Note: the PDK is modified. The flow below ran on IHP SG13G2 with a modified .lib file, in which the cells' delays, pin capacitances and power were randomly rescaled. The results are therefore not those of the original IHP SG13G2. The other PDK files (.lef, .gds, wire RC) are unchanged.

==> src/rtl/mod7_frame_serializer.sv <==
// Serializes WIDTH-bit words LSB-first into a free-running serial mod-7 accumulator
// and reports each word's residue as the difference of the accumulator residues around the frame.
module mod7_frame_serializer #(
    parameter int WIDTH = 16
) (
    input  logic             clk,
    input  logic             rst_n,
    input  logic             in_valid,
    output logic             in_ready,
    input  logic [WIDTH-1:0] in_data,
    output logic             ser_data,
    input  logic [2:0]       resid_in,
    output logic             res_valid,
    output logic [2:0]       res_data,
    output logic             busy
);

    localparam int CW = (WIDTH > 1) ? $clog2(WIDTH) : 1;
    localparam logic [CW-1:0] LAST_BIT = CW'(WIDTH - 1);

    typedef enum logic [1:0] {
        S_IDLE,
        S_SHIFT,
        S_RESULT
    } state_t;

    state_t           r_state;
    logic [1:0]       r_phase;
    logic [WIDTH-1:0] r_shift;
    logic [CW-1:0]    r_cnt;
    logic [2:0]       r_start;
    logic             r_ser;
    logic             r_res_valid;
    logic [2:0]       r_res_data;

    logic             w_accept;
    logic [2:0]       w_resid;
    logic [3:0]       w_diff;
    logic [2:0]       w_word_res;

    // Accepting only on phase 2 makes bit i land on phase i mod 3, i.e. weight 2^i mod 7.
    assign in_ready   = (r_state == S_IDLE) && (r_phase == 2'd2);
    assign w_accept   = in_valid && in_ready;

    // An out-of-range residue of 7 is congruent to 0.
    assign w_resid    = (resid_in == 3'd7) ? 3'd0 : resid_in;
    assign w_diff     = {1'b0, w_resid} + 4'd7 - {1'b0, r_start};
    assign w_word_res = (w_diff >= 4'd7) ? 3'(w_diff - 4'd7) : w_diff[2:0];

    assign ser_data   = r_ser;
    assign res_valid  = r_res_valid;
    assign res_data   = r_res_data;
    assign busy       = (r_state != S_IDLE);

    // NOTE: all state uses non-blocking assignments so every read in this block sees pre-edge values.
    always_ff @(posedge clk or negedge rst_n) begin
        if (!rst_n) begin
            r_state     <= S_IDLE;
            r_phase     <= 2'd0;
            r_shift     <= '0;
            r_cnt       <= '0;
            r_start     <= 3'd0;
            r_ser       <= 1'b0;
            r_res_valid <= 1'b0;
            r_res_data  <= 3'd0;
        end else begin
            r_phase     <= (r_phase == 2'd2) ? 2'd0 : r_phase + 2'd1;
            r_res_valid <= 1'b0;
            unique case (r_state)
                S_IDLE: begin
                    if (w_accept) begin
                        r_ser   <= in_data[0];
                        r_shift <= in_data >> 1;
                        r_cnt   <= '0;
                        r_state <= S_SHIFT;
                    end
                end
                S_SHIFT: begin
                    if (r_cnt == '0) begin
                        r_start <= w_resid;
                    end
                    if (r_cnt == LAST_BIT) begin
                        r_ser   <= 1'b0;
                        r_state <= S_RESULT;
                    end else begin
                        r_ser   <= r_shift[0];
                        r_shift <= r_shift >> 1;
                        r_cnt   <= r_cnt + 1'b1;
                    end
                end
                S_RESULT: begin
                    r_res_data  <= w_word_res;
                    r_res_valid <= 1'b1;
                    r_state     <= S_IDLE;
                end
                default: r_state <= S_IDLE;
            endcase
        end
    end

endmodule

==> config.mk <==
export PLATFORM = ihp-sg13g2
export DESIGN_NAME = mod7_frame_serializer
export DESIGN_NICKNAME = d
export VERILOG_FILES = /design/src/rtl/mod7_frame_serializer.sv
export SDC_FILE = /design/constraint.sdc
export NUM_CORES = 1
export LEC_CHECK = 0
export ABC_AREA = 1
export ABC_CLOCK_PERIOD_IN_PS = 800
export BUFFER_PORTS_ARGS = -buffer_cell sg13g2_buf_2
export CAP_MARGIN = 25
export CORE_UTILIZATION = 56
export CTS_BUF_LIST = sg13g2_buf_16
export DETAILED_ROUTE_END_ITERATION = 12
export GPL_TIMING_DRIVEN = 1
export LIB_FILES = /design/modified/sg13g2_stdcell_typ_1p20V_25C.lib
export PLACE_DENSITY = 0.81
export SKIP_CTS_REPAIR_TIMING = 1
export SLEW_MARGIN = 10
export SYNTH_ARGS = -nofsm -noshare
export SYNTH_HDL_FRONTEND = slang
export SYNTH_SLANG_ARGS = --single-unit
export TNS_END_PERCENT = 50
==> constraint.sdc <==
create_clock -name clk -period 0.8 [get_ports clk]
set_input_delay 0.16 -clock clk [delete_from_list [all_inputs] [get_ports clk]]
set_output_delay 0.16 -clock clk [all_outputs]
set_load 0.05 [all_outputs]
==> ihp-sg13g2_excerpts/config.mk <==
# From ihp-sg13g2/config.mk (excerpt)
# The design's config.mk overrides what is set with ?=.
export DONT_USE_CELLS += \
sg13g2_lgcp_1 \
sg13g2_sighold \
sg13g2_slgcp_1 \
sg13g2_dfrbp_2
export IO_PLACER_V ?= Metal2
export IO_PLACER_H ?= Metal3
export CORE_MARGIN ?= 17.5
export PLACE_DENSITY ?= 0.65
export MIN_ROUTING_LAYER    ?= Metal2
export MAX_ROUTING_LAYER    ?= Metal5
==> ihp-sg13g2_excerpts/tech.lef <==
# From ihp-sg13g2/lef/sg13g2_tech.lef (excerpt)
LAYER Metal1
  TYPE ROUTING ;
  DIRECTION HORIZONTAL ;
  PITCH 0.42 ;
  WIDTH 0.16 ;
END Metal1
LAYER Metal2
  TYPE ROUTING ;
  DIRECTION VERTICAL ;
  PITCH 0.48 ;
  WIDTH 0.20 ;
END Metal2
LAYER Metal3
  TYPE ROUTING ;
  DIRECTION HORIZONTAL ;
  PITCH 0.42 ;
  WIDTH 0.20 ;
END Metal3
LAYER Metal4
  TYPE ROUTING ;
  DIRECTION VERTICAL ;
  PITCH 0.48 ;
  WIDTH 0.20 ;
END Metal4
LAYER Metal5
  TYPE ROUTING ;
  DIRECTION HORIZONTAL ;
  PITCH 0.42 ;
  WIDTH 0.20 ;
END Metal5
# From ihp-sg13g2/lef/sg13g2_stdcell.lef (excerpt)
SITE CoreSite
  CLASS CORE ;
  SIZE 0.48 BY 3.78 ;
END CoreSite
==> ihp-sg13g2_excerpts/setRC.tcl <==
# From ihp-sg13g2/setRC.tcl (excerpt)
# kohm/um and pF/um, for estimates until the routed wires are extracted.
set_layer_rc -layer Metal2 -resistance 2.53519E-03 -capacitance 1.69121E-04
set_layer_rc -layer Metal3 -resistance 1.54329E-03 -capacitance 1.82832E-04
set_layer_rc -layer Metal4 -resistance 6.31424E-04 -capacitance 1.66454E-04
set_layer_rc -layer Metal5 -resistance 6.84051E-04 -capacitance 8.57431E-05
set_wire_rc -signal -resistance 2.07259E-03 -capacitance 1.73072E-04
set_wire_rc -clock -resistance 2.48603E-03 -capacitance 1.44812E-04
==> ihp-sg13g2_excerpts/modified/cells.lib <==
/* Modified .lib (not the original IHP SG13G2 values) */
/* An excerpt, not the whole library; the values are the modified ones that the flow read. Cells:
   for some kinds of gate, the type with the most total area after synthesis of run 1. It also
   covers part of the worst setup path after layout of run 1. Delay tables are given for some arcs
   of that path, cut to the rows and columns near its slews and loads. The other tables are samples,
   cut to their first index points. Everything else is left out. */
/* /design/modified/sg13g2_stdcell_typ_1p20V_25C.lib (modified) */
library (sg13g2_stdcell_typ_1p20V_25C) {
  delay_model : table_lookup;
  capacitive_load_unit (1,pf);
  leakage_power_unit : "1pW";
  time_unit : "1ns";
  voltage_unit : "1V";
  input_threshold_pct_fall : 50;
  input_threshold_pct_rise : 50;
  nom_voltage : 1.2;
  output_threshold_pct_fall : 50;
  output_threshold_pct_rise : 50;
  slew_lower_threshold_pct_fall : 20;
  slew_lower_threshold_pct_rise : 20;
  slew_upper_threshold_pct_fall : 80;
  slew_upper_threshold_pct_rise : 80;
  power_lut_template (POWER_7x7ds1) {
    variable_1 : input_transition_time;
    variable_2 : total_output_net_capacitance;
  }
  lu_table_template (TIMING_DELAY_7x7ds1) {
    variable_1 : input_net_transition;
    variable_2 : total_output_net_capacitance;
  }
  power_lut_template (passive_POWER_7x1ds1) {
    variable_1 : input_transition_time;
  }
  cell (sg13g2_a21oi_1) {
    area : 9.072;
    cell_leakage_power : 171.716;
    pin (Y) {
      direction : "output";
      function : "!((A1*A2)+B1)";
      max_capacitance : 0.3;
      timing () {
        related_pin : "A1";
        timing_sense : negative_unate;
        timing_type : combinational;
        cell_rise (TIMING_DELAY_7x7ds1) {
          index_1 ("0.0186, 0.0966, 0.174");
          index_2 ("0.001, 0.0234, 0.039");
          values ( \
            "0.03659, 0.139388, 0.209614", \
            "0.0566653, 0.164706, 0.235263", \
            "0.0676545, 0.185993, 0.257447" \
          );
        }
      }
    }
    pin (A1) {
      direction : "input";
      capacitance : 0.00310434;
    }
    pin (A2) {
      direction : "input";
      capacitance : 0.00314097;
    }
    pin (B1) {
      direction : "input";
      capacitance : 0.00296464;
    }
  }
  cell (sg13g2_buf_4) {
    area : 14.5152;
    cell_leakage_power : 809.65;
    pin (X) {
      direction : "output";
      function : "A";
      max_capacitance : 1.2;
      timing () {
        related_pin : "A";
        timing_sense : positive_unate;
        timing_type : combinational;
        cell_fall (TIMING_DELAY_7x7ds1) {
          index_1 ("0.0186, 0.0966");
          index_2 ("0.001, 0.0936, 0.156");
          values ( \
            "0.0505801, 0.102583, 0.131268", \
            "0.0808745, 0.133695, 0.162506" \
          );
        }
      }
    }
    pin (A) {
      direction : "input";
      capacitance : 0.0029247;
    }
  }
  cell (sg13g2_dfrbpq_1) {
    area : 48.9888;
    cell_leakage_power : 571.778;
    pin (Q) {
      direction : "output";
      function : "IQ";
      max_capacitance : 0.3;
      timing () {
        related_pin : "CLK";
        timing_sense : non_unate;
        timing_type : rising_edge;
        cell_rise (TIMING_DELAY_7x7ds1) {
          index_1 ("0.0186, 0.0966, 0.174");
          index_2 ("0.001, 0.0234");
          values ( \
            "0.121923, 0.172814", \
            "0.151229, 0.202568", \
            "0.171251, 0.222495" \
          );
        }
      }
    }
    pin (CLK) {
      direction : "input";
      capacitance : 0.00254811;
      internal_power () {
        rise_power (passive_POWER_7x1ds1) {
          index_1 ("0.0186, 0.0966, 0.174");
          values ( \
            "0.0197738, 0.0190823, 0.0191296" \
          );
        }
      }
    }
    pin (D) {
      direction : "input";
      capacitance : 0.00130605;
    }
    pin (RESET_B) {
      direction : "input";
      capacitance : 0.00467973;
    }
    ff (IQ,IQN) {
      clear : "RESET_B'";
      clocked_on : "CLK";
      next_state : "D";
    }
  }
  cell (sg13g2_inv_1) {
    area : 5.4432;
    cell_leakage_power : 99.5451;
    pin (Y) {
      direction : "output";
      function : "!(A)";
      max_capacitance : 0.3;
      timing () {
        related_pin : "A";
        timing_sense : negative_unate;
        timing_type : combinational;
        cell_rise (TIMING_DELAY_7x7ds1) {
          index_1 ("0.0186, 0.0966");
          index_2 ("0.001, 0.0234");
          values ( \
            "0.0156292, 0.0645216", \
            "0.0302734, 0.096808" \
          );
        }
      }
    }
    pin (A) {
      direction : "input";
      capacitance : 0.00237998;
    }
  }
  cell (sg13g2_nand2_1) {
    area : 7.2576;
    cell_leakage_power : 105.619;
    pin (Y) {
      direction : "output";
      function : "!(A*B)";
      max_capacitance : 0.3;
      timing () {
        related_pin : "B";
        timing_sense : negative_unate;
        timing_type : combinational;
        cell_fall (TIMING_DELAY_7x7ds1) {
          index_1 ("0.0186, 0.0966");
          index_2 ("0.001, 0.0234");
          values ( \
            "0.0269969, 0.0986948", \
            "0.0459647, 0.127096" \
          );
        }
      }
      internal_power () {
        related_pin : "B";
        rise_power (POWER_7x7ds1) {
          index_1 ("0.0186, 0.0966, 0.174");
          index_2 ("0.001, 0.0234, 0.039");
          values ( \
            "0.0022826, 0.00245524, 0.00242636", \
            "0.00210409, 0.00229595, 0.00230203", \
            "0.00224022, 0.00222379, 0.00226721" \
          );
        }
      }
    }
    pin (A) {
      direction : "input";
      capacitance : 0.00288593;
    }
    pin (B) {
      direction : "input";
      capacitance : 0.00297812;
    }
  }
  cell (sg13g2_nand2_2) {
    area : 10.8864;
    pin (Y) {
      direction : "output";
      function : "!(A*B)";
      max_capacitance : 0.6;
      timing () {
        related_pin : "A";
        timing_sense : negative_unate;
        timing_type : combinational;
        cell_rise (TIMING_DELAY_7x7ds1) {
          index_1 ("0.0186, 0.0966");
          index_2 ("0.001, 0.0468");
          values ( \
            "0.0157425, 0.0667537", \
            "0.0300084, 0.099601" \
          );
        }
      }
    }
    pin (A) {
      direction : "input";
      capacitance : 0.00559162;
    }
    pin (B) {
      direction : "input";
      capacitance : 0.00571313;
    }
  }
  cell (sg13g2_nor3_2) {
    area : 16.3296;
    cell_leakage_power : 207.995;
    pin (Y) {
      direction : "output";
      function : "!(A+B+C)";
      max_capacitance : 0.6;
      timing () {
        related_pin : "A";
        timing_sense : negative_unate;
        timing_type : combinational;
        cell_rise (TIMING_DELAY_7x7ds1) {
          index_1 ("0.0186, 0.0966, 0.174");
          index_2 ("0.001, 0.0468, 0.078");
          values ( \
            "0.0698204, 0.274513, 0.411829", \
            "0.0948904, 0.301871, 0.439684", \
            "0.109775, 0.323608, 0.461461" \
          );
        }
      }
    }
    pin (A) {
      direction : "input";
      capacitance : 0.00645085;
    }
    pin (B) {
      direction : "input";
      capacitance : 0.00644202;
    }
    pin (C) {
      direction : "input";
      capacitance : 0.00624047;
    }
  }
  cell (sg13g2_o21ai_1) {
    area : 9.072;
    cell_leakage_power : 235.55;
    pin (Y) {
      direction : "output";
      function : "!((A1+A2)*B1)";
      max_capacitance : 0.3;
      timing () {
        related_pin : "A2";
        timing_sense : negative_unate;
        timing_type : combinational;
        cell_rise (TIMING_DELAY_7x7ds1) {
          index_1 ("0.0186, 0.0966");
          index_2 ("0.001, 0.0234");
          values ( \
            "0.0625777, 0.231509", \
            "0.0940502, 0.269631" \
          );
        }
      }
      internal_power () {
        related_pin : "B1";
        rise_power (POWER_7x7ds1) {
          index_1 ("0.0186, 0.0966, 0.174");
          index_2 ("0.001, 0.0234, 0.039");
          values ( \
            "0.00308979, 0.00402677, 0.00401286", \
            "0.00280998, 0.00359615, 0.00366724", \
            "0.0030805, 0.00333223, 0.003581" \
          );
        }
      }
    }
    pin (A1) {
      direction : "input";
      capacitance : 0.00286582;
    }
    pin (A2) {
      direction : "input";
      capacitance : 0.00283951;
    }
    pin (B1) {
      direction : "input";
      capacitance : 0.00272819;
    }
  }
}
# results with the modified .lib
-- The excerpt's cells in the synthesized netlist of run 1
- instances and area (library cell ; number ; total area (um^2)):
    dfrbpq_1 ; 31 ; 1518.7
    nand2_1 ; 53 ; 384.7
    o21ai_1 ; 34 ; 308.4
    inv_1 ; 36 ; 196.0
    nand2_2 ; 11 ; 119.8
    a21oi_1 ; 7 ; 63.5
    nor3_2 ; 2 ; 32.7
    buf_4 ; 2 ; 29.0
    types not in the excerpt (13) ; 26 ; 257.6
    total ; 202 ; 2910.2

-- Cell delays on the worst setup path of the routed design of run 1
Loads are pin plus wire capacitance. Wire resistance can move a delay away from a plain table lookup.
- path kind: register -> register
- launch clock arrival: 0.1164 ns
- arcs (library cell ; arc ; edge in and out ; wire delay to the input (ns) ; input slew (ns) ; fanout ; output load (pF) ; arc delay (ns) ; arrival at the output (ns)):
    dfrbpq_1 ; CLK to Q ; rise to rise ; 0.0000 ; 0.0171 ; 2 ; 0.0090 ; 0.1395 ; 0.2560
    nand2_1 ; B to Y ; rise to fall ; 0.0001 ; 0.0362 ; 2 ; 0.0118 ; 0.0668 ; 0.3228
    inv_1 ; A to Y ; fall to rise ; 0.0001 ; 0.0596 ; 2 ; 0.0116 ; 0.0508 ; 0.3737
    nand2_2 ; A to Y ; rise to fall ; 0.0001 ; 0.0459 ; 2 ; 0.0087 ; 0.0409 ; 0.4148
    nand2_2 ; A to Y ; fall to rise ; 0.0000 ; 0.0319 ; 2 ; 0.0137 ; 0.0331 ; 0.4479
    nand2_2 ; B to Y ; rise to fall ; 0.0002 ; 0.0305 ; 2 ; 0.0100 ; 0.0440 ; 0.4921
    inv_2 ; A to Y ; fall to rise ; 0.0001 ; 0.0333 ; 2 ; 0.0094 ; 0.0258 ; 0.5179
    nand2_2 ; A to Y ; rise to fall ; 0.0001 ; 0.0214 ; 6 ; 0.0266 ; 0.0654 ; 0.5833
    buf_4 ; A to X ; fall to fall ; 0.0002 ; 0.0682 ; 8 ; 0.0290 ; 0.0857 ; 0.6692
    o21ai_1 ; A2 to Y ; fall to rise ; 0.0002 ; 0.0299 ; 1 ; 0.0095 ; 0.1318 ; 0.8011
- arrival time: 0.8013 ns
- data required time: 0.7991 ns
- path slack: -0.0022 ns

# results with the modified .lib
==> impl_metrics.csv, run 1 <==
group,metric,value,unit
floorplan,die-area,11500,um^2
floorplan,die_h,107,um
yosys,synth_nets,224,
cells_and_area,drive_gt1_share,32.1,%
pwr,p_sw,0.00229,W
pwr,swShare,21.3,%
sta,hold_viol_final,0,
pwr,p_per_area,2630,nW/um^2
cts,cts_buffer_depth,2,
setup_path,slowest_stage,"dfrbpq_1",
global_routing,grt_overflow_total,0,
placement,place_congestion,0.483,
sta,setup_tns,-2.25,ps
run_status,violations,"negative setup slack",
pwr,ir_drop,0.0169,V
pwr,leakage,179,nW
route,wl,6020,um
setup_path,worstSetupPathType,"reg -> reg",
cts,root_buffer,"buf_16",
cells_and_area,n_antenna_cell,0,
run,maxCapViolations,0,
setup_path,crit_path_max_incr_delay,140,ps
sta,rsz0062_at_grt,"true",
yosys,syn-instance-count,202,
cells_and_area,fin_util,83.9,%
cts,clk_pin_slew,20,ps
route,vias_per_cell,5.55,
cells_and_area,fin_cells,287,
setup_path,path_buf_inv,3,
setup_path,start_kind,"register",
cts,cts_made_buffers,9,
route,drc,0,
yosys,seq_area_frac_synth,52.2,%
cts,cts_max_level,3,
route,wl_per_cell,21.0,um
yosys,yosysWarnings,1,
yosys,yosys_register_bits,31,
global_routing,grt_max_degree,9,
sta,fanout_violations,0,
route,vias,1592,
pwr,seq_power_share,52.1,%
cts,tritoncts,"done",
sta,worstMarginPinSlew,179,ps
sta,slew_viol_final,0,
sta,setup_viol,1,
route,ant_nets,0,
floorplan,die_w,107,um
yosys,avgSynthCellArea,14.4,um^2
global_routing,grt.total_usage,7.08,%
setup_path,crit_family,"simple AND/OR/NAND/NOR gates",
global_routing,antenna_found_initial,0,
cts,clkLatencyLatePin,120,ps
placement,hpwl,3940,um
setup_path,crit_path_frequent_cell,"nand2_2",
cells_and_area,syn_to_final_growth,40.3,%
sta,period_share,100,%
sta,finalWorstSetupSlack,-2.25,ps
setup_path,worstPathRequired,800,ps
setup_path,arrival,800,ps
global_routing,grt_pass1_vias,1484,
cts,cts.sinks,31,
floorplan,core_area,4870,um^2
floorplan,initial_core_util,59.8,%
placement,port_buffers,28,
pwr,power.share.combinational,27.9,%
cells_and_area,final_nets,304,
sta,slew_headroom,92.9,%
pwr,internal_power,0.00846,W
pwr,clockPowerShare,20.0,%
sta,final.min_clock_period,802,ps
route,drt_iter0_markers,126,
setup_path,cp_max_fo,8,
floorplan,rows,18,
setup_path,crit_path_end_kind,"register",
yosys,yosysUniqueCellTypes,21,
pwr,finalPower,0.0108,W
floorplan,taps,0,
global_routing,grt_pass1_wl,8640,um
min_path,hp-class,"in -> reg",
route,drtPass1Iterations,4,
sta,fin_skew,2.65,ps
yosys,synthesis.area,2910,um^2
placement,placed_cells,267,
run_status,status,"finished, violations left",
setup_path,crit_chain,"nand2_1 -> inv_1 -> nand2_2 -> nand2_2 -> nand2_2 -> inv_2 -> nand2_2 -> buf_4 -> o21ai_1",
floorplan,ios,29,
sta,clock.fmax,1.25,GHz
-- worst paths after layout --
path	from	to	slack, ps	cells after the start
setup / recovery	r_cnt[1]$_DFFE_PN0P_	r_shift[6]$_DFFE_PN0P_	-2	9
hold / removal	in_data[15]	r_shift[14]$_DFFE_PN0P_	190	3
setup reg to reg	r_cnt[1]$_DFFE_PN0P_	r_shift[6]$_DFFE_PN0P_	-2	9
hold reg to reg	r_phase[1]$_DFF_PN0_	r_phase[0]$_DFF_PN0_	200	1
max in group asynchronous	rst_n	ser_data$_DFFE_PN0P_	370	2
min in group asynchronous	rst_n	r_shift[3]$_DFFE_PN0P_	210	1
-- per-stage QoR --
step | area (um^2) | hold WS [ps] | setup WS, ps
finish | 4080 | 191 | -2.25
global route | 4080 | 192 | -66.8
global placement | 3440 | 188 | -21.8
CTS | 3890 | 187 | -82.8
floorplan | 2960 | 184 | -168
detailed placement | 3440 | 198 | -42.3
-- per-layer routing --
metal	track usage, %	part of all wire [%]	routed length, um	up-vias
Metal5	0	0	0	-
Metal4	0	6.9	414	0
Metal3	10.1	36	2190	67
Metal2	19.3	57	3420	697
Metal1	-	-	-	828
-- placed cells by master (no fill, tap or decap), types with 3 or more instances in the layout --
cell type,synthesis,final
nand3_1,6,6
buf_2,1,36
o21ai_1,34,34
buf_8,0,5
dfrbpq_1,31,28
a21oi_2,2,3
buf_16,0,9
buf_1,3,31
inv_2,1,3
inv_1,36,39
buf_4,2,3
nand2_2,11,22
a21oi_1,7,6
dfrbpq_2,0,3
nor2_2,1,3
nand2_1,53,42
-- worst reg2reg max path: stages, from the launching register on --
cell	delay, ps
dfrbpq_1	140
nand2_1	70
inv_1	50
nand2_2	40
nand2_2	30
nand2_2	40
inv_2	30
nand2_2	70
buf_4	90
o21ai_1	130
-- area by class of cell --
class,instances,area (um^2)
inverter,37,218
clock inverter,7,38.1
sequential,31,1520
timing repair buffer,75,713
fill,168,784
multi-input combinational,128,1180
clock buffer,9,408
-- cells in the mapped netlist --
library cell | number | area [um^2]
nand3_1 | 6 | 54.4
nand2_1 | 53 | 385
buf_4 | 2 | 29.0
a22oi_1 | 2 | 21.7
a21oi_2 | 2 | 29.0
dfrbpq_1 | 31 | 1520
nor2_1 | 3 | 21.8
nor2_2 | 1 | 10.9
inv_1 | 36 | 196
nand2_2 | 11 | 120
a21oi_1 | 7 | 63.5
o21ai_1 | 34 | 308
a21o_1 | 2 | 25.4
nand2b_2 | 1 | 14.5
nand3b_1 | 1 | 12.7
buf_1 | 3 | 21.8
nand4_1 | 1 | 10.9
inv_2 | 1 | 7.26
buf_2 | 1 | 9.07
nand2b_1 | 2 | 18.1
nor3_2 | 2 | 32.7
-- flip-flops by register name, indices dropped and copies added, names as in the netlist --
signal	count
r_phase	2
res_data	3
ser_data	1
r_state	2
r_start	3
res_valid	1
r_shift	15
r_cnt	4
-- power by group through the flow --
stage,clock (W),sequential [W],combinational (W)
floorplan,0,0.00573,0.00174
global placement,0,0.00557,0.00243
CTS,0.00214,0.00558,0.00255
detailed placement,0,0.00560,0.00250
finish,0.00215,0.00560,0.00300
global route,0.00224,0.00564,0.00329
-- logic make-up after synthesis --
group | after synthesis | synth area share, %
buffers and inverters | 43 | 9.04
AOI/OAI and AO/OA | 47 | 15.4
and+or+nand+nor | 81 | 23.4
DFF | 31 | 52.2
No activity file was read; power rests on OpenSTA's default activity.
==> run 2, diff against run 1 <==
==> constraint.sdc (replaced) <==
create_clock -name clk -period 0.8 [get_ports clk]
set_input_delay 0.08 -clock clk [delete_from_list [all_inputs] [get_ports clk]]
set_output_delay 0.08 -clock clk [all_outputs]
set_load 0.05 [all_outputs]
# results with the modified .lib
==> run 2 against run 1 <==
Against the previous run:
- clock skew down 1.3 ps
- flip-flop and latch count unchanged
- power down 1.7%
- worst hold slack worse by 84 ps
- sequential share of layout area up 1.5 points
- combinational power down 6%
- critical endpoint is now r_shift[11]$_DFFE_PN0P_
- the flow now finishes without violations
- first-iteration DRC count up 2.4%
- critical path depth up 1
- clock-buffer cell count unchanged
- setup slack better by 7.6 ps
- global-route usage down 0.59 points
- register-to-register slack about the same
==> impl_metrics.csv, run 2 (synthesized netlist as in run 1, its figures left out) <==
group,metric,value,unit
global_routing,grt_pass1_wl,7870,um
route,drtPass1Iterations,4,
sta,fin_skew,1.39,ps
cts,cts.sinks,31,
sta,setup_viol,0,
cells_and_area,fin_cells,268,
setup_path,cp_max_fo,5,
cells_and_area,largest_reg_flops,15,
sta,slew_headroom,92.2,%
placement,place_congestion,0.477,
floorplan,die_w,107,um
sta,worstMarginPinSlew,196,ps
setup_path,crit_path_frequent_cell,"nand2_2",
floorplan,initial_core_util,59.8,%
placement,placed_cells,245,
run_status,status,"finished, final reports clean",
setup_path,crit_path_end_kind,"register",
cts,tritoncts,"done",
pwr,power.share.combinational,26.6,%
sta,slew_viol_final,0,
pwr,swShare,20.6,%
cells_and_area,final_nets,285,
cts,cts_buffer_depth,2,
cts,cts_made_buffers,9,
setup_path,rrSetupSlack,5,ps
min_path,hold_depth,3,
setup_path,r2r-end,"r_shift[11]$_DFFE_PN0P_",
cells_and_area,drive_gt1_share,31.7,%
floorplan,core_area,4870,um^2
floorplan,die-area,11500,um^2
setup_path,crit_chain,"nand2_2 -> inv_1 -> nand2_2 -> nand2_2 -> nand2_2 -> inv_2 -> nand2_2 -> buf_8 -> buf_1 -> o21ai_1",
sta,clock.fmax,1.26,GHz
setup_path,worstSetupPathType,"reg -> reg",
setup_path,slowest_stage,"dfrbpq_2",
sta,finalWorstSetupSlack,5.36,ps
cts,root_buffer,"buf_16",
min_path,min_to,"r_shift[14]$_DFFE_PN0P_",
cells_and_area,final_cell_mix,"43 x nand2_1, 40 x inv_1, 34 x o21ai_1, 34 x buf_2, 27 x dfrbpq_1",
floorplan,rows,18,
pwr,ir_drop,0.0278,V
sta,rsz0062_at_grt,"true",
floorplan,ios,29,
placement,hpwl,3620,um
route,wl,5580,um
sta,period_share,99.3,%
pwr,seq_power_share,53.2,%
sta,hold_viol_final,0,
pwr,leakage,188,nW
setup_path,start_kind,"register",
cells_and_area,layout_commonest_cell,"nand2_1",
cells_and_area,n_antenna_cell,0,
global_routing,grt_pass1_vias,1367,
cells_and_area,multiInputGateArea,1170,um^2
route,drc,0,
route,vias,1490,
cells_and_area,regArea,1530,um^2
setup_path,arrival,800,ps
setup_path,crit_path_max_incr_delay,150,ps
placement,port_buffers,28,
cells_and_area,reg.largest.list,"r_shift (15), r_cnt (4)",
cts,clk_pin_slew,20,ps
cells_and_area,fillers,191,
placement,pre_cts_slack,15.7,ps
cells_and_area,syn_to_final_growth,34.9,%
pwr,clockPowerShare,20.2,%
min_path,hp-class,"in -> reg",
global_routing,grt.total_usage,6.49,%
run,maxCapViolations,0,
setup_path,r2r_cells,10,
route,drt_iter0_markers,129,
pwr,internal_power,0.00839,W
pwr,p_sw,0.00218,W
floorplan,die_h,107,um
global_routing,grt_overflow_total,0,
setup_path,reg2reg_from,"r_cnt[1]$_DFFE_PN0P_",
floorplan,taps,0,
route,wl_per_cell,20.8,um
route,vias_per_cell,5.56,
route,ant_nets,0,
sta,final.min_clock_period,795,ps
setup_path,worstPathRequired,810,ps
global_routing,grt_max_degree,9,
cts,clkLatencyLatePin,120,ps
cts,cts_max_level,3,
sta,fanout_violations,0,
min_path,hp-start,"in_data[15]",
cells_and_area,regMostFlops,"r_shift",
pwr,p_per_area,2690,nW/um^2
global_routing,antenna_found_initial,0,
[run 2: final cells by class]
class | instances | area share [%]
Timing Repair Buffer | 56 | 14.4
Clock buffer | 9 | 10.4
Sequential cell | 31 | 38.9
Clock inverter | 7 | 0.970
Multi-Input combinational cell | 128 | 29.8
Inverter | 37 | 5.59
[run 2: layer usage]
| metal | wire, um | up-vias | GRT usage [%] |
|---|---|---|---|
| Metal1 | - | 786 | - |
| Metal4 | 162 | 0 | 0 |
| Metal2 | 3230 | 663 | 17.9 |
| Metal3 | 2190 | 41 | 9.12 |
| Metal5 | 0 | - | 0 |
[run 2: worst max-delay path, delay by kind of cell (launching register included)]
family | cells | cell delay (ps)
simple gates | 5 | 220
buf+inv | 4 | 220
flops | 1 | 150
compound gates | 1 | 100
[run 2: power groups by stage]
stage               clock network (W)  registers (W)  logic [W]
detailed placement                  0        0.00560    0.00232
finish                        0.00213        0.00562    0.00281
CTS                           0.00213        0.00558    0.00234
global placement                    0        0.00558    0.00226
global route                  0.00220        0.00566    0.00308
floorplan                           0        0.00573    0.00174
[run 2: through the flow]
stage	util, %	hold WS, ps	TNS, ps	power, W	area [um^2]
6_report	80.7	107	0	0.0106	3930
4_1_cts	76.7	102	0	0.0101	3730
3_3_place_gp	67.5	188	0	0.00784	3280
5_1_grt	80.7	112	-416	0.0109	3930
2_1_floorplan	-	156	-3290	0.00747	2960
3_5_place_dp	67.5	199	0	0.00791	3280
[run 2: worst max path at each step]
| stage | start | to | slack [ps] | cells past startpoint |
|---|---|---|---|---|
| after floorplan | r_state[0]$_DFFE_PN0P_ | r_shift[12]$_DFFE_PN0P_ | -170 | 8 |
| after global placement | r_state[0]$_DFFE_PN0P_ | r_cnt[2]$_DFFE_PN0P_ | 50 | 8 |
| after detailed placement | r_state[0]$_DFFE_PN0P_ | r_shift[5]$_DFFE_PN0P_ | 20 | 8 |
| after CTS | r_cnt[1]$_DFFE_PN0P_ | r_shift[10]$_DFFE_PN0P_ | 6 | 9 |
| after global routing | r_cnt[1]$_DFFE_PN0P_ | r_shift[10]$_DFFE_PN0P_ | -50 | 10 |
| final | r_cnt[1]$_DFFE_PN0P_ | r_shift[11]$_DFFE_PN0P_ | 5 | 10 |
==> run 3, diff against run 2 <==
CORE_MARGIN = 24   (was not set)
PLACE_DENSITY = 0.78   (was 0.81)
# results with the modified .lib
==> run 3 against run 2 <==
Against the previous run:
- non-clock buffer count decreased by 7
- fmax grew 1.7%
- routed wire length decreased by 5.5%
- clock power about the same
- flip-flop and latch count did not move
- first-iteration DRC count fell by 41%
==> impl_metrics.csv, run 3 (synthesized netlist as in run 1, its figures left out) <==
group,metric,value,unit
run,maxCapViolations,0,
global_routing,grt_pass1_vias,1420,
setup_path,crit_family,"simple AND/OR/NAND/NOR gates",
placement,port_buffers,28,
cells_and_area,final_nets,278,
pwr,finalPower,0.0102,W
floorplan,taps,0,
setup_path,arrival,790,ps
cells_and_area,fin_area,3800,um^2
min_path,hp-class,"in -> reg",
floorplan,rows,18,
route,drtPass1Iterations,4,
pwr,swShare,20.2,%
cells_and_area,drive_gt1_share,30.3,%
placement,dpl_cell_area,3260,um^2
route,ant_nets,0,
cts,cts_max_level,3,
cts,cts_buffer_depth,2,
route,wl,5270,um
global_routing,grt.total_usage,5.13,%
floorplan,die_w,120,um
global_routing,grt_max_degree,9,
cells_and_area,largest_reg_flops,15,
route,wl_metal3,2200,um
pwr,leakage,201,nW
sta,rsz0062_at_grt,"true",
pwr,ir_drop,0.0308,V
floorplan,ios,29,
cts,cts.sinks,31,
pwr,power.share.combinational,24.7,%
global_routing,grt_pass1_wl,8210,um
sta,slew_headroom,92.8,%
sta,worstMarginPinSlew,180,ps
route,vias,1408,
run_status,status,"finished, final reports clean",
cells_and_area,layout_commonest_cell,"nand2_1",
floorplan,core_area,4900,um^2
pwr,seq_power_share,54.7,%
setup_path,worstPathRequired,810,ps
floorplan,initial_core_util,59.4,%
global_routing,grt_overflow_total,0,
route,drc,0,
sta,setup_tns,0,ps
cells_and_area,final_cell_mix,"45 x nand2_1, 40 x inv_1, 35 x buf_2",
pwr,p_per_area,2700,nW/um^2
global_routing,antenna_found_initial,0,
sta,hold_viol_final,0,
cts,cts_made_buffers,9,
floorplan,die_h,120,um
cts,tritoncts,"done",
floorplan,die-area,14400,um^2
sta,fanout_violations,0,
placement,pre_cts_slack,-20.8,ps
pwr,clockPowerShare,20.5,%
sta,finalWorstSetupSlack,18.7,ps
sta,hold_slack,115,ps
setup_path,path_buf_inv,3,
setup_path,worstSetupPathType,"reg -> reg",
placement,place_congestion,0.516,
cells_and_area,syn_to_final_growth,30.5,%
setup_path,cp_max_fo,8,
route,drt_iter0_markers,76,
pwr,internal_power,0.00818,W
setup_path,crit_path_max_incr_delay,150,ps
route,vias_per_cell,5.39,
cts,clk_pin_slew,20,ps
setup_path,crit_path_frequent_cell,"nand2_2",
sta,period_share,97.7,%
sta,fin_skew,1.93,ps
sta,slew_viol_final,0,
sta,clock.fmax,1.28,GHz
pwr,p_sw,0.00206,W
sta,setup_viol,0,
cells_and_area,regMostFlops,"r_shift",
setup_path,slowest_stage,"dfrbpq_1",
setup_path,crit_path_end_kind,"register",
route,wl_metal2,2950,um
cts,root_buffer,"buf_16",
sta,final.min_clock_period,781,ps
cts,clkLatencyLatePin,120,ps
cells_and_area,n_antenna_cell,0,
route,wl_metal4,107,um
setup_path,start_kind,"register",
placement,hpwl,3900,um
setup_path,crit_chain,"nand2_2 -> inv_2 -> nand2_2 -> nand2_1 -> nand2_2 -> inv_1 -> nand2_2 -> buf_2 -> o21ai_1",
cells_and_area,reg.largest.list,"r_shift (15), r_cnt (4)",
route,wl_per_cell,20.2,um
## run 3: cell types whose count changed in the layout (fill, tap and decap cells not counted)
cell	delta
dfrbpq_2	-1
dfrbpq_1	+1
nand2_1	+2
buf_2	+1
buf_8	-4
inv_2	+1
inv_4	-1
nand2_2	-2
buf_1	-4
## run 3: worst paths after layout
check                                      from                 endpoint  slack, ps  cells past startpoint
setup / recovery           r_cnt[1]$_DFFE_PN0P_   r_shift[5]$_DFFE_PN0P_         20                      9
hold / removal                      in_data[15]  r_shift[14]$_DFFE_PN0P_        120                      3
setup reg to reg           r_cnt[1]$_DFFE_PN0P_   r_shift[5]$_DFFE_PN0P_         20                      9
hold reg to reg            r_phase[1]$_DFF_PN0_     r_phase[0]$_DFF_PN0_        200                      1
max in group asynchronous                 rst_n     r_phase[1]$_DFF_PN0_        460                      2
min in group asynchronous                 rst_n     ser_data$_DFFE_PN0P_        140                      1
## run 3: worst reg2reg max path: cells and delay by family, from the launching register on
family	cells	stage delay (ps)
AND/OR/NAND/NOR	5	270
flip-flops	1	150
buffers and inverters	3	180
AO/OA/AOI/OAI	1	80
## run 3: cell type report
type / instances / area [um^2]
Clock inverter: 7 / 38.1
Inverter: 37 / 216
Sequential cell: 31 / 1520
Multi-Input combinational cell: 128 / 1160
Timing Repair Buffer: 49 / 452
Clock buffer: 9 / 408
Fill cell: 211 / 1100
## run 3: per-layer routing
| layer | global-route usage [%] | up-vias | share of wire [%] |
|---|---|---|---|
| Metal1 | - | 772 | - |
| Metal2 | 13.2 | 609 | 56 |
| Metal3 | 7.95 | 25 | 42 |
| Metal4 | 0 | 2 | 2.0 |
| Metal5 | 0 | - | 0.17 |
## run 3: metrics by stage
stage / utilization [%] / instances
floorplan: - / 202
global placement: 66.6 / 243
detailed placement: 66.6 / 243
CTS: 75.7 / 259
global route: 77.6 / 261
finish: 77.6 / 261
## run 3: power by group through the flow
stage                     Combinational (W)  Sequential, W  Clock, W
final                               0.00253        0.00561   0.00210
after global routing                0.00280        0.00564   0.00220
after CTS                           0.00234        0.00558   0.00213
after detailed placement            0.00230        0.00560         0
after global placement              0.00222        0.00558         0
after floorplan                     0.00174        0.00573         0
